### src/rtl/scan_pkg.sv
// Shared types and sizing helpers for the directional loudness scan.
package scan_pkg;

    // Scan sequencer states.
    typedef enum logic [2:0] {
        IDLE    = 3'd0,
        MOVE    = 3'd1,
        SETTLE  = 3'd2,
        CAPTURE = 3'd3,
        STORE   = 3'd4,
        DONE    = 3'd5
    } scan_state_t;

    // Width of every angle-valued port and register.
    localparam int ANGLE_W = 9;

    // Sum width that can hold `frames` full-scale `lw`-bit values without overflow.
    function automatic int sum_w(input int lw, input int frames);
        return lw + $clog2(frames);
    endfunction

endpackage

### src/rtl/frame_accumulator.sv
// Sums FRAMES loudness results and presents their average (power-of-two divide).
module frame_accumulator
    import scan_pkg::*;
#(
    parameter int LW     = 33,
    parameter int FRAMES = 4
) (
    input  logic                           clk,
    input  logic                           reset,
    input  logic                           clear,
    input  logic                           add_en,
    input  logic [LW-1:0]                  data,
    output logic [$clog2(FRAMES+1)-1:0]    count,
    output logic [LW-1:0]                  avg,
    output logic                           full
);

    localparam int SHIFT = $clog2(FRAMES);
    localparam int SUM_W = sum_w(LW, FRAMES);
    localparam int CNT_W = $clog2(FRAMES + 1);

    logic [SUM_W-1:0] sum_reg;
    logic [CNT_W-1:0] count_reg;

    // Accumulate one result per add_en; clear wipes both sum and count.
    always_ff @(posedge clk or posedge reset) begin
        if (reset) begin
            sum_reg   <= '0;
            count_reg <= '0;
        end else if (clear) begin
            sum_reg   <= '0;
            count_reg <= '0;
        end else if (add_en) begin
            sum_reg   <= sum_reg + SUM_W'(data);
            count_reg <= count_reg + CNT_W'(1);
        end
    end

    // FRAMES is a power of two, so the average is just the upper LW bits.
    assign avg   = sum_reg[SHIFT +: LW];
    assign count = count_reg;
    assign full  = (count_reg == CNT_W'(FRAMES));

endmodule

### src/rtl/angle_scan_controller.sv
// Steps the rotator through every angle, settles, averages loudness and
// writes one averaged value per angle while tracking the loudest angle.
module angle_scan_controller
    import scan_pkg::*;
#(
    parameter int LW            = 33,
    parameter int NAngles       = 360,
    parameter int SETTLE_CYCLES = 18432,
    parameter int FRAMES        = 4
) (
    input  logic               clk,
    input  logic               reset,
    input  logic               start,
    input  logic               loudness_valid,
    input  logic [LW-1:0]      loudness,
    input  logic               step_ack,
    output logic               step_req,
    output logic [ANGLE_W-1:0] angle_index,
    output logic               capture_en,
    output logic               wr_en,
    output logic [ANGLE_W-1:0] wr_angle,
    output logic [LW-1:0]      wr_value,
    output logic [ANGLE_W-1:0] best_angle,
    output logic [LW-1:0]      best_loudness,
    output logic               busy,
    output logic               done
);

    localparam int SET_W = $clog2(SETTLE_CYCLES + 1);
    localparam int CNT_W = $clog2(FRAMES + 1);

    scan_state_t        state_reg, state_next;
    logic [ANGLE_W-1:0] angle_reg, angle_next;
    logic [SET_W-1:0]   settle_reg, settle_next;
    logic [ANGLE_W-1:0] best_angle_reg, best_angle_next;
    logic [LW-1:0]      best_loud_reg, best_loud_next;

    logic               acc_clear;
    logic               acc_add;
    logic [CNT_W-1:0]   acc_count;
    logic [LW-1:0]      acc_avg;
    logic               acc_full;
    logic               frame_last;

    // Only strobes that arrive while actually capturing are averaged.
    assign acc_add    = (state_reg == CAPTURE) && loudness_valid;
    assign frame_last = (acc_count == CNT_W'(FRAMES - 1));

    frame_accumulator #(
        .LW     (LW),
        .FRAMES (FRAMES)
    ) u_acc (
        .clk    (clk),
        .reset  (reset),
        .clear  (acc_clear),
        .add_en (acc_add),
        .data   (loudness),
        .count  (acc_count),
        .avg    (acc_avg),
        .full   (acc_full)
    );

    // State, angle, settle counter and best-so-far registers.
    always_ff @(posedge clk or posedge reset) begin
        if (reset) begin
            state_reg      <= IDLE;
            angle_reg      <= '0;
            settle_reg     <= '0;
            best_angle_reg <= '0;
            best_loud_reg  <= '0;
        end else begin
            state_reg      <= state_next;
            angle_reg      <= angle_next;
            settle_reg     <= settle_next;
            best_angle_reg <= best_angle_next;
            best_loud_reg  <= best_loud_next;
        end
    end

    // Next-state logic; every register holds unless a state says otherwise.
    always_comb begin
        state_next      = state_reg;
        angle_next      = angle_reg;
        settle_next     = settle_reg;
        best_angle_next = best_angle_reg;
        best_loud_next  = best_loud_reg;
        acc_clear       = 1'b0;

        case (state_reg)
            IDLE, DONE: begin
                // A new scan restarts from angle 0 with a clean best tracker.
                if (start) begin
                    state_next      = MOVE;
                    angle_next      = '0;
                    settle_next     = '0;
                    best_angle_next = '0;
                    best_loud_next  = '0;
                    acc_clear       = 1'b1;
                end
            end
            MOVE: begin
                if (step_ack) begin
                    state_next  = SETTLE;
                    settle_next = SET_W'(SETTLE_CYCLES - 1);
                end
            end
            SETTLE: begin
                // Counter runs N-1 down to 0, giving exactly SETTLE_CYCLES cycles here.
                if (settle_reg == '0) begin
                    state_next = CAPTURE;
                end else begin
                    settle_next = settle_reg - SET_W'(1);
                end
            end
            CAPTURE: begin
                if (acc_full || (loudness_valid && frame_last)) begin
                    state_next = STORE;
                end
            end
            STORE: begin
                acc_clear = 1'b1;
                // Strict compare: on a tie the earlier (lower) angle is kept.
                if (acc_avg > best_loud_reg) begin
                    best_angle_next = angle_reg;
                    best_loud_next  = acc_avg;
                end
                if (angle_reg == ANGLE_W'(NAngles - 1)) begin
                    state_next = DONE;
                end else begin
                    angle_next = angle_reg + ANGLE_W'(1);
                    state_next = MOVE;
                end
            end
            default: begin
                state_next = IDLE;
            end
        endcase
    end

    // Moore outputs decoded from registered state; all read 0 in IDLE.
    assign step_req      = (state_reg == MOVE);
    assign capture_en    = (state_reg == CAPTURE);
    assign wr_en         = (state_reg == STORE);
    assign wr_angle      = (state_reg == STORE) ? angle_reg : '0;
    assign wr_value      = (state_reg == STORE) ? acc_avg : '0;
    assign busy          = (state_reg == MOVE) || (state_reg == SETTLE) ||
                           (state_reg == CAPTURE) || (state_reg == STORE);
    assign done          = (state_reg == DONE);
    assign angle_index   = angle_reg;
    assign best_angle    = best_angle_reg;
    assign best_loudness = best_loud_reg;

endmodule

### config.mk
export PLATFORM = ihp-sg13g2
export DESIGN_NAME = angle_scan_controller
export DESIGN_NICKNAME = d
export VERILOG_FILES = /design/src/rtl/scan_pkg.sv /design/src/rtl/frame_accumulator.sv /design/src/rtl/angle_scan_controller.sv
export SDC_FILE = /design/constraint.sdc
export NUM_CORES = 1
export LEC_CHECK = 0
export BUFFER_PORTS_ARGS = -buffer_cell sg13g2_buf_2
export CAP_MARGIN = 20
export CORE_UTILIZATION = 38
export DETAILED_ROUTE_END_ITERATION = 8
export HOLD_SLACK_MARGIN = 0.08
export PLACE_DENSITY = 0.61
export SLEW_MARGIN = 15
export SYNTH_ARGS = -nofsm -noshare
export SYNTH_HDL_FRONTEND = slang
export SYNTH_HIERARCHICAL = 1
export SYNTH_SLANG_ARGS = --single-unit
### constraint.sdc
create_clock -name clk -period 4.6 [get_ports clk]
set_input_delay 0.92 -clock clk [delete_from_list [all_inputs] [get_ports clk]]
set_output_delay 0.92 -clock clk [all_outputs]
set_load 0.01 [all_outputs]
==> metrics.md, run 1 <==
| Metric | Value |
|---|---|
| Die height | `~220 um` |
| Ant diodes | `0` |
| Share of post-route cells with drive strength above 1 | `17.6%` |
| Status | `finished with violations` |
| Leakage | `1310 nW` |
| Ports | `roughly 140` |
| Vias | `6285` |
| Die ar. | `50100 um^2` |
| First-pass GRT wire length | `42600 um` |
| Buffers added on ports | `about 140` |
| Pin count of the biggest net entering global routing | `17` |
| Post CTS Setup Buffer Count | `0` |
| Leading area contributor after synthesis | `dfrbpq_1` |
| Root Buffer | `buf_8` |
| Synth cell count leaders | `107 x dfrbpq_1, 99 x nor2_1, 68 x o21ai_1, 61 x nand2_1, 59 x and2_1` |
| 1st-pass router iterations | `4` |
| Startpoint types | `flip-flop` |
| Synthesized cell area | `13500 um^2` |
| Worst Setup Path Type | `reg -> out` |
| Final min period | `2.89 ns` |
| DRC errors left | `0` |
| DRT Wirelength | `27600 um` |
| FP Rows | `just under 50` |
| Required @ worst endpoint | `3.68 ns` |
| Setup WS pre-CTS | `1.66 ns` |
| GPL Wtd Cong | `between 0.5 and 0.6` |
| Hold path depth | `2` |
| Max transition margin | `81.1%` |
| Slack of the critical path | `1.71 ns` |
| Number of global-route vias before repair | `6281` |
| Initial antenna violation count | `0` |
| Max IR drop VDD | `0.00435 V` |
| Fmax | `around 0.35 GHz` |
| Worst-skew pair later-pin latency | `0.32 ns` |
| Setup_tns | `0 ns` |
| Metal2 wire length | `14300 um` |
| Core area | `between 30000 and 40000 um^2` |
| Clk buf depth | `2` |
| # H-tree levels | `4` |
| Sequential cell area fraction in the yosys report | `38.7%` |
| ANT nets after route | `0` |
| Average wire per standard cell | `26.2 um` |
| Synthesis Warnings | `4` |
| RSZ-0062 raised after global routing | `false` |
| Nets | `1090` |
| Worst hold path startpoint | `settle_reg[10]` |
| Max Cap Viol | `0` |
| Gr ovfl total | `0` |
| Die width | `about 220 um` |
| Layout area overhead | `11.8%` |
| DR WL Metal4 | `433 um` |
| Synthesized area per cell | `around 15 um^2` |
| Max reg flops | `35` |
| TritonCTS clock tree | `built` |
| Resize count post-CTS | `0` |
| Critical path origin | `state_reg[0]` |
| DR WL Metal3 | `12800 um` |
| Top FF cell, synth | `dfrbpq_1` |
| Fin. Hold Viols | `0` |
| Final period util | `62.9%` |
| R2R Path Start | `u_acc/sum_reg[18]` |
| R2r endpoint | `best_loudness[19]` |
| Worst Hold Class | `reg -> reg` |
| CTS Hold Bufs | `0` |
| Synth unique cells | `43` |
| Inserted Clock Buffers | `17` |
| Crit path capture type | `output pin` |
| Pwr Density | `266 nW/um^2` |
| Clock Skews | `0.0315 ns` |
| Top-count cell post-synth | `dfrbpq_1` |
| Initial Util | `38.8%` |
| CTS Sinks | `107` |
| Cell count after synthesis | `between 900 and 1000` |
| Top cell type's share of synthesized area | `38.7%` |
| Max Slew Vio Count | `0` |
| Ranking of synthesized cells by area | `dfrbpq_1 39%, mux2_1 6.3%, nor2_1 5.3%` |
| Max-fanout violation count | `1` |
| HPWL Detailed | `22200 um` |
| Worst-Margin Slew | `0.474 ns` |
| Register-to-Register Setup Slack | `approximately 2.2 ns` |
| Clk slew on worst S/H paths | `0.03 ns` |
| Syn nets | `952` |
| Crit path DAT | `slightly below 2 ns` |
| GR Util All Layers | `7.26%` |
| Failing checks | `fanout limit` |
| Seq cells post-synth | `about 110` |
| Final Setup Violations | `0` |
| Vias per cell | `5.96` |
| FF-to-FF path depth | `11` |
| Worst Hold Path EP | `settle_reg[10]` |
| Crit path max fanout | `8` |
| Drt first-iter violations | `274` |
| # Taps | `0` |
[how the worst max path moves through the flow]
stage / endpoint / depth (start not counted)
floorplan: u_acc/sum_reg[32] / 13
global placement: u_acc/sum_reg[32] / 14
CTS: wr_value[24] / 9
global route: wr_value[24] / 9
detailed placement: u_acc/sum_reg[32] / 14
finish: wr_value[24] / 9
[power by group]
part | switching, W | internal [W]
Clock | 0.000276 | 0.000525
Sequential | 0.000196 | 0.00161
Combinational | 0.000778 | 0.000643
Total | 0.00125 | 0.00277
[area by class of cell]
| class | count | area (um^2) |
|---|---|---|
| Multi-Input combinational cell | 689 | 7220 |
| Fill cell | 2155 | 19700 |
| Sequential cell | 107 | 5240 |
| Timing Repair Buffer | 192 | 1640 |
| Clock buffer | 17 | 749 |
| Clock inverter | 5 | 27.2 |
| Inverter | 45 | 250 |
[routing by layer]
layer   global-route usage [%]  share of wire, %  vias to the layer above
Metal5                       0                 0                        -
Metal2                    17.3                52                     2803
Metal1                       -                 -                     3384
Metal4                       0               1.6                        0
Metal3                    12.3                46                       98
[worst max-delay path: stages (launching register included)]
cell and delay [ns]:
dfrbpq_1 0.21, nor2_2 0.07, and2_1 0.22, buf_2 0.18, buf_1 0.22, buf_1 0.21
buf_1 0.16, buf_1 0.18, and2_1 0.14, buf_2 0.09
[layout by cell type, fill, tap and decap left out, types with 45 or more instances in the layout]
cell type,instances
a21oi_1,48
and2_1,59
dfrbpq_1,107
mux2_1,47
inv_1,49
nand2_1,61
o21ai_1,68
buf_2,136
nor2_1,99
buf_1,56
xor2_1,45
[kinds of logic after synthesis]
kind of cell,share of synthesized area (%)
AO/OA/AOI/OAI,11.5
AND/OR/NAND/NOR,26.7
flip-flops,38.7
buffers and inverters,7.93
multiplexers,6.30
XOR/XNOR,8.79
[per-stage QoR]
step	total power, W	std cells	utilization (%)	hold WS, ns	instance area, um^2
global placement	0.00322	1033	41.2	0.285	14400
CTS	0.00405	1055	43.4	0.299	15100
finish	0.00402	1055	43.4	0.294	15100
global route	0.00427	1055	43.4	0.318	15100
floorplan	0.00304	914	-	0.270	13500
detailed placement	0.00324	1033	41.2	0.291	14400
Power figures use the tool's default switching activity.
==> run 2, diff against run 1 <==
--- a/config.mk
+++ b/config.mk
@@ -10,7 +10,7 @@
 export CORE_UTILIZATION = 38
 export DETAILED_ROUTE_END_ITERATION = 8
 export HOLD_SLACK_MARGIN = 0.08
-export PLACE_DENSITY = 0.61
+export PLACE_DENSITY = 0.64
 export SLEW_MARGIN = 15
 export SYNTH_ARGS = -nofsm -noshare
 export SYNTH_HDL_FRONTEND = slang
==> constraint.sdc (replaced) <==
create_clock -name clk -period 2.65 [get_ports clk]
set_input_delay 0.53 -clock clk [delete_from_list [all_inputs] [get_ports clk]]
set_output_delay 0.53 -clock clk [all_outputs]
set_load 0.01 [all_outputs]
==> run 2 against run 1 <==
The run still ends with fanout limit unresolved. Via count down 0.86%. First-iteration DRC count down 1.8%. Utilization up 0.057 points. Clock power up 73%. Hold slack worse by 0.0045 ns. Power up 74%. Combinational power up 73%. Largest power group unchanged. Highest routed layer unchanged.
==> metrics.md, run 2 (same netlist as run 1, synthesis figures left out) <==
| Metric | Value |
|---|---|
| Final Setup Violations | `0` |
| Ant diodes | `0` |
| Crit path DAT | `about 2.3 ns` |
| Fin. Hold Viols | `0` |
| Internal | `~0.0048 W` |
| Layout area overhead | `11.9%` |
| Dpl cell area | `14400 um^2` |
| Max Slew Vio Count | `0` |
| Resize count post-CTS | `0` |
| Die width | `roughly 220 um` |
| Nets | `roughly 1100` |
| Max-fanout violation count | `1` |
| Placed insts | `1036` |
| # Taps | `0` |
| Clk buf depth | `2` |
| First-pass GRT wire length | `42700 um` |
| Leakage | `1310 nW` |
| FP Rows | `49` |
| Number of global-route vias before repair | `around 6300` |
| FF-to-FF path depth | `13` |
| Fmax | `0.462 GHz` |
| Commonest non-fill, non-tap cell in the layout | `buf_2` |
| Worst-Margin Slew | `roughly 0.45 ns` |
| Setup_tns | `0 ns` |
| Initial antenna violation count | `0` |
| Core area | `34900 um^2` |
| Max transition margin | `about four fifths` |
| Clk slew on worst S/H paths | `0.03 ns` |
| Final period util | `81.7%` |
| Average wire per standard cell | `approximately 26 um` |
| Share of post-route cells with drive strength above 1 | `roughly 17%` |
| Power share of the sequential group | `44.8%` |
| TritonCTS clock tree | `built` |
| CTS Sinks | `107` |
| Slack of the critical path | `0.485 ns` |
| Gr ovfl total | `0` |
| DRT Wirelength | `27700 um` |
| Status | `finished with violations` |
| # H-tree levels | `4` |
| Ports | `136` |
| Buffers added on ports | `135` |
| Logic pwr share | `35.3%` |
| Inserted Clock Buffers | `17` |
| Max Cap Viol | `0` |
| HPWL Detailed | `22400 um` |
| Design area | `15200 um^2` |
| Crit path capture type | `flip-flop` |
| Hold path depth | `2` |
| Startpoint types | `input pin` |
| Post CTS Setup Buffer Count | `0` |
| Vias per cell | `5.89` |
| GR Util All Layers | `between 7 and 8%` |
| Most frequent cells in the layout | `135 x buf_2, 107 x dfrbpq_1, 99 x nor2_1` |
| Required @ worst endpoint | `approximately 2.8 ns` |
| Die ar. | `50100 um^2` |
| Sw Ratio | `31.0%` |
| Final min period | `around 2.2 ns` |
| Die height | `between 200 and 250 um` |
| Clock network power share | `just under 20%` |
| Root Buffer | `buf_8` |
| Max reg flops | `35` |
| GPL Wtd Cong | `0.536` |
| Failing checks | `fanout limit` |
| Drt first-iter violations | `roughly 270` |
| CTS Hold Bufs | `0` |
| Initial Util | `38.8%` |
| Clock Skews | `around 0.0030 ns` |
| Worst Hold Class | `reg -> reg` |
| Pwr Density | `roughly 460 nW/um^2` |
| Vias | `6231` |
| Final cell count without fillers | `between 1000 and 1500` |
| ANT nets after route | `0` |
| 1st-pass router iterations | `5` |
| Setup WS pre-CTS | `0.186 ns` |
| Crit path max fanout | `4` |
| RSZ-0062 raised after global routing | `false` |
| Pin count of the biggest net entering global routing | `17` |
| Worst Setup Path Type | `in -> reg` |
| Max IR drop VDD | `0.00622 V` |
| DRC errors left | `0` |
| Psw | `roughly 0.0022 W` |
| Worst-skew pair later-pin latency | `0.30 ns` |
[run 2: changes by cell type in the layout (fill, tap and decap cells not counted), sizes merged]
cell	before	now
buf	209	212
[run 2: final cells by class]
class | instances | area, um^2
multi-input cells | 689 | 7220
inverters | 45 | 250
fillers | 2155 | 19700
clock buffers | 17 | 749
repair buffers | 195 | 1660
clock inverters | 5 | 27.2
flip-flops and latches | 107 | 5240
[run 2: power groups by stage]
| stage | Sequential [W] | Clock, W | Combinational [W] |
|---|---|---|---|
| finish | 0.00313 | 0.00139 | 0.00246 |
| global route | 0.00320 | 0.00147 | 0.00274 |
| CTS | 0.00314 | 0.00142 | 0.00248 |
| detailed placement | 0.00316 | 0 | 0.00246 |
| global placement | 0.00315 | 0 | 0.00244 |
| floorplan | 0.00302 | 0 | 0.00226 |
[run 2: critical path, stage by stage]
cell and delay [ns]:
buf_2 0.07, nor2_1 0.08, o21ai_1 0.09, a22oi_1 0.21
nand2b_2 0.17, a21o_1 0.14, a221oi_1 0.13, o21ai_1 0.12
nand3_1 0.21, a21o_2 0.20, a21oi_2 0.07, mux2_1 0.17
xor2_1 0.10, nor2_1 0.05
[run 2: layer usage]
| layer | track usage [%] | wire (um) | vias to the layer above |
|---|---|---|---|
| Metal5 | 0 | 0 | - |
| Metal4 | 0 | 289 | 0 |
| Metal3 | 12.6 | 13200 | 65 |
| Metal1 | - | - | 3402 |
| Metal2 | 17.1 | 14200 | 2764 |
[run 2: per-stage QoR]
stage	utilization (%)	total power, W	hold WS, ns
6_report	43.5	0.00698	0.290
3_3_place_gp	41.2	0.00559	0.284
3_5_place_dp	41.2	0.00562	0.288
2_1_floorplan	-	0.00528	0.270
5_1_grt	43.5	0.00741	0.302
4_1_cts	43.5	0.00703	0.296
[run 2: path summary, 6_finish.rpt]
kind	slack, ns	startpoint	end
max in group asynchronous	1.47	reset	u_acc/sum_reg[3]
worst max register to register	0.50	u_acc/sum_reg[3]	u_acc/sum_reg[32]
worst max-delay path	0.49	loudness[3]	u_acc/sum_reg[32]
worst min register to register	0.29	settle_reg[10]	settle_reg[10]
min in group asynchronous	0.63	reset	u_acc/sum_reg[12]
worst min-delay path	0.29	settle_reg[10]	settle_reg[10]
==> run 3, diff against run 2 <==
==> constraint.sdc (replaced) <==
create_clock -name clk -period 1.85 [get_ports clk]
set_input_delay 0.37 -clock clk [delete_from_list [all_inputs] [get_ports clk]]
set_output_delay 0.37 -clock clk [all_outputs]
set_load 0.01 [all_outputs]
==> run 3 against run 2 <==
Largest cell class unchanged. Setup slack got worse by 0.60 ns. Die area did not move. Largest power group unchanged. Combinational power grew 78%. The run ends with fanout limit, setup timing unresolved. Global-route usage rose by 0.43 points. Critical endpoint is now u_acc/sum_reg[29].
==> metrics.md, run 3 (same netlist as run 1, synthesis figures left out) <==
| Metric | Value |
|---|---|
| # H-tree levels | `4` |
| Startpoint types | `flip-flop` |
| CTS Sinks | `roughly 110` |
| First-pass GRT wire length | `45900 um` |
| Nets | `1221` |
| Most frequent cells in the layout | `158 x buf_2, 146 x buf_1, 95 x nor2_1` |
| Ports | `136` |
| Commonest non-fill, non-tap cell in the layout | `buf_2` |
| Failing checks | `fanout limit, setup timing` |
| Drt first-iter violations | `between 300 and 400` |
| Clock Skews | `about 0.0076 ns` |
| R2R Path Start | `u_acc/sum_reg[6]` |
| Vias | `6712` |
| Layout area overhead | `22.5%` |
| # Taps | `0` |
| Clk slew on worst S/H paths | `0.03 ns` |
| Final Setup Violations | `12` |
| Status | `finished with violations` |
| Buffers added on ports | `135` |
| Die height | `224 um` |
| Max-fanout violation count | `1` |
| Final min period | `between 1.5 and 2 ns` |
| Max transition margin | `88.5%` |
| Initial Util | `38.8%` |
| Core area | `34900 um^2` |
| Pin count of the biggest net entering global routing | `17` |
| Register-to-Register Setup Slack | `-0.12 ns` |
| Crit path DAT | `about 2.2 ns` |
| 1st-pass router iterations | `5` |
| GPL Wtd Cong | `0.541` |
| DRC errors left | `0` |
| Average wire per standard cell | `between 20 and 25 um` |
| Total power | `about 0.011 W` |
| Crit path max fanout | `4` |
| TritonCTS clock tree | `built` |
| RSZ-0062 raised after global routing | `true` |
| Ant diodes | `0` |
| Initial antenna violation count | `0` |
| Max Slew Vio Count | `0` |
| Leakage | `1240 nW` |
| FP Rows | `49` |
| Max IR drop VDD | `roughly 0.011 V` |
| HPWL Detailed | `between 20000 and 25000 um` |
| Pwr Density | `651 nW/um^2` |
| Root Buffer | `buf_8` |
| Design area | `16600 um^2` |
| Worst-Margin Slew | `0.287 ns` |
| ANT nets after route | `0` |
| Fin. Hold Viols | `0` |
| Gr ovfl total | `0` |
| Worst-skew pair later-pin latency | `about 0.30 ns` |
| Clk buf depth | `2` |
| Worst Setup Path Type | `reg -> reg` |
| Hold path depth | `3` |
| Vias per cell | `~5.7` |
| R2r endpoint | `u_acc/sum_reg[29]` |
| CTS Hold Bufs | `0` |
| Fmax | `0.508 GHz` |
| Slack of the critical path | `-0.118 ns` |
| Setup_tns | `-0.755 ns` |
| GR Util All Layers | `approximately 7.8%` |
| DRT Wirelength | `29200 um` |
| Worst Hold Path EP | `settle_reg[14]` |
| Crit path capture type | `flip-flop` |
| Final period util | `106%` |
| Die width | `224 um` |
| Number of global-route vias before repair | `6921` |
| Required @ worst endpoint | `2.04 ns` |
| Worst Hold Class | `in -> reg` |
| Max Cap Viol | `0` |
| Inserted Clock Buffers | `17` |
| Share of post-route cells with drive strength above 1 | `22.3%` |
| Die ar. | `50100 um^2` |
| Max reg flops | `35` |
| Worst hold path startpoint | `step_ack` |
| FF-to-FF path depth | `15` |
| Setup WS pre-CTS | `-0.371 ns` |
| Min Hold Slack | `0.246 ns` |
| Dpl cell area | `15300 um^2` |
==> run 3: changes by cell type in the layout (fill, tap and decap cells not counted), sizes merged <==
cell  before  now
buf      212  340
==> run 3: report_power, final <==
part / switching (W) / internal, W / total [W]
combinational: 0.00223 / 0.00215 / 0.00438
sequential: 0.000415 / 0.00402 / 0.00443
clock: 0.000679 / 0.00130 / 0.00198
==> run 3: cell type report <==
cell class                      count  area, um^2
Multi-Input combinational cell    689        7350
Sequential cell                   107        5270
Fill cell                        2095       18300
Clock buffer                       17         749
Inverter                           45         250
Timing Repair Buffer              323        2930
Clock inverter                      5        27.2
==> run 3: critical path: stages (launching register included) <==
cell and delay (ns):
dfrbpq_2 0.20, buf_1 0.07, a22oi_1 0.13, inv_1 0.06, a221oi_1 0.20, a21o_1 0.19
a221oi_1 0.08, buf_2 0.11, o21ai_1 0.08, nand3_1 0.13, buf_2 0.11, a21oi_2 0.08
a21oi_2 0.07, xnor2_1 0.10, nor2_1 0.07, mux2_1 0.17
==> run 3: timing repair <==
action,CTS,global route
setup buffers,23,16
endpoints found under the setup margin,34,77
gates resized for setup,17,46
pin swaps,29,35
==> run 3: routing by layer <==
| layer | part of all wire (%) | GRT usage [%] | routed length (um) |
|---|---|---|---|
| Metal5 | 0.069 | 0 | 20 |
| Metal4 | 1.8 | 0 | 512 |
| Metal3 | 47 | 13.3 | 13600 |
| Metal2 | 51 | 18.3 | 15000 |
==> run 3: worst max path at each step <==
| stage | from | endpoint | slack [ns] | cells after the start |
|---|---|---|---|---|
| 2_1_floorplan | loudness[7] | u_acc/sum_reg[32] | -0.18 | 13 |
| 3_3_place_gp | loudness[14] | u_acc/sum_reg[29] | -0.33 | 15 |
| 3_5_place_dp | loudness[14] | u_acc/sum_reg[29] | -0.37 | 15 |
| 4_1_cts | u_acc/sum_reg[6] | u_acc/sum_reg[16] | -0.09 | 15 |
| 5_1_grt | u_acc/sum_reg[6] | u_acc/sum_reg[29] | -0.25 | 15 |
| 6_report | u_acc/sum_reg[6] | u_acc/sum_reg[29] | -0.12 | 15 |
==> run 3: per-stage QoR <==
stage,util [%],instances
2_1_floorplan,-,914
3_3_place_gp,44.0,1139
3_5_place_dp,44.0,1139
4_1_cts,46.8,1178
5_1_grt,47.6,1186
6_report,47.6,1186
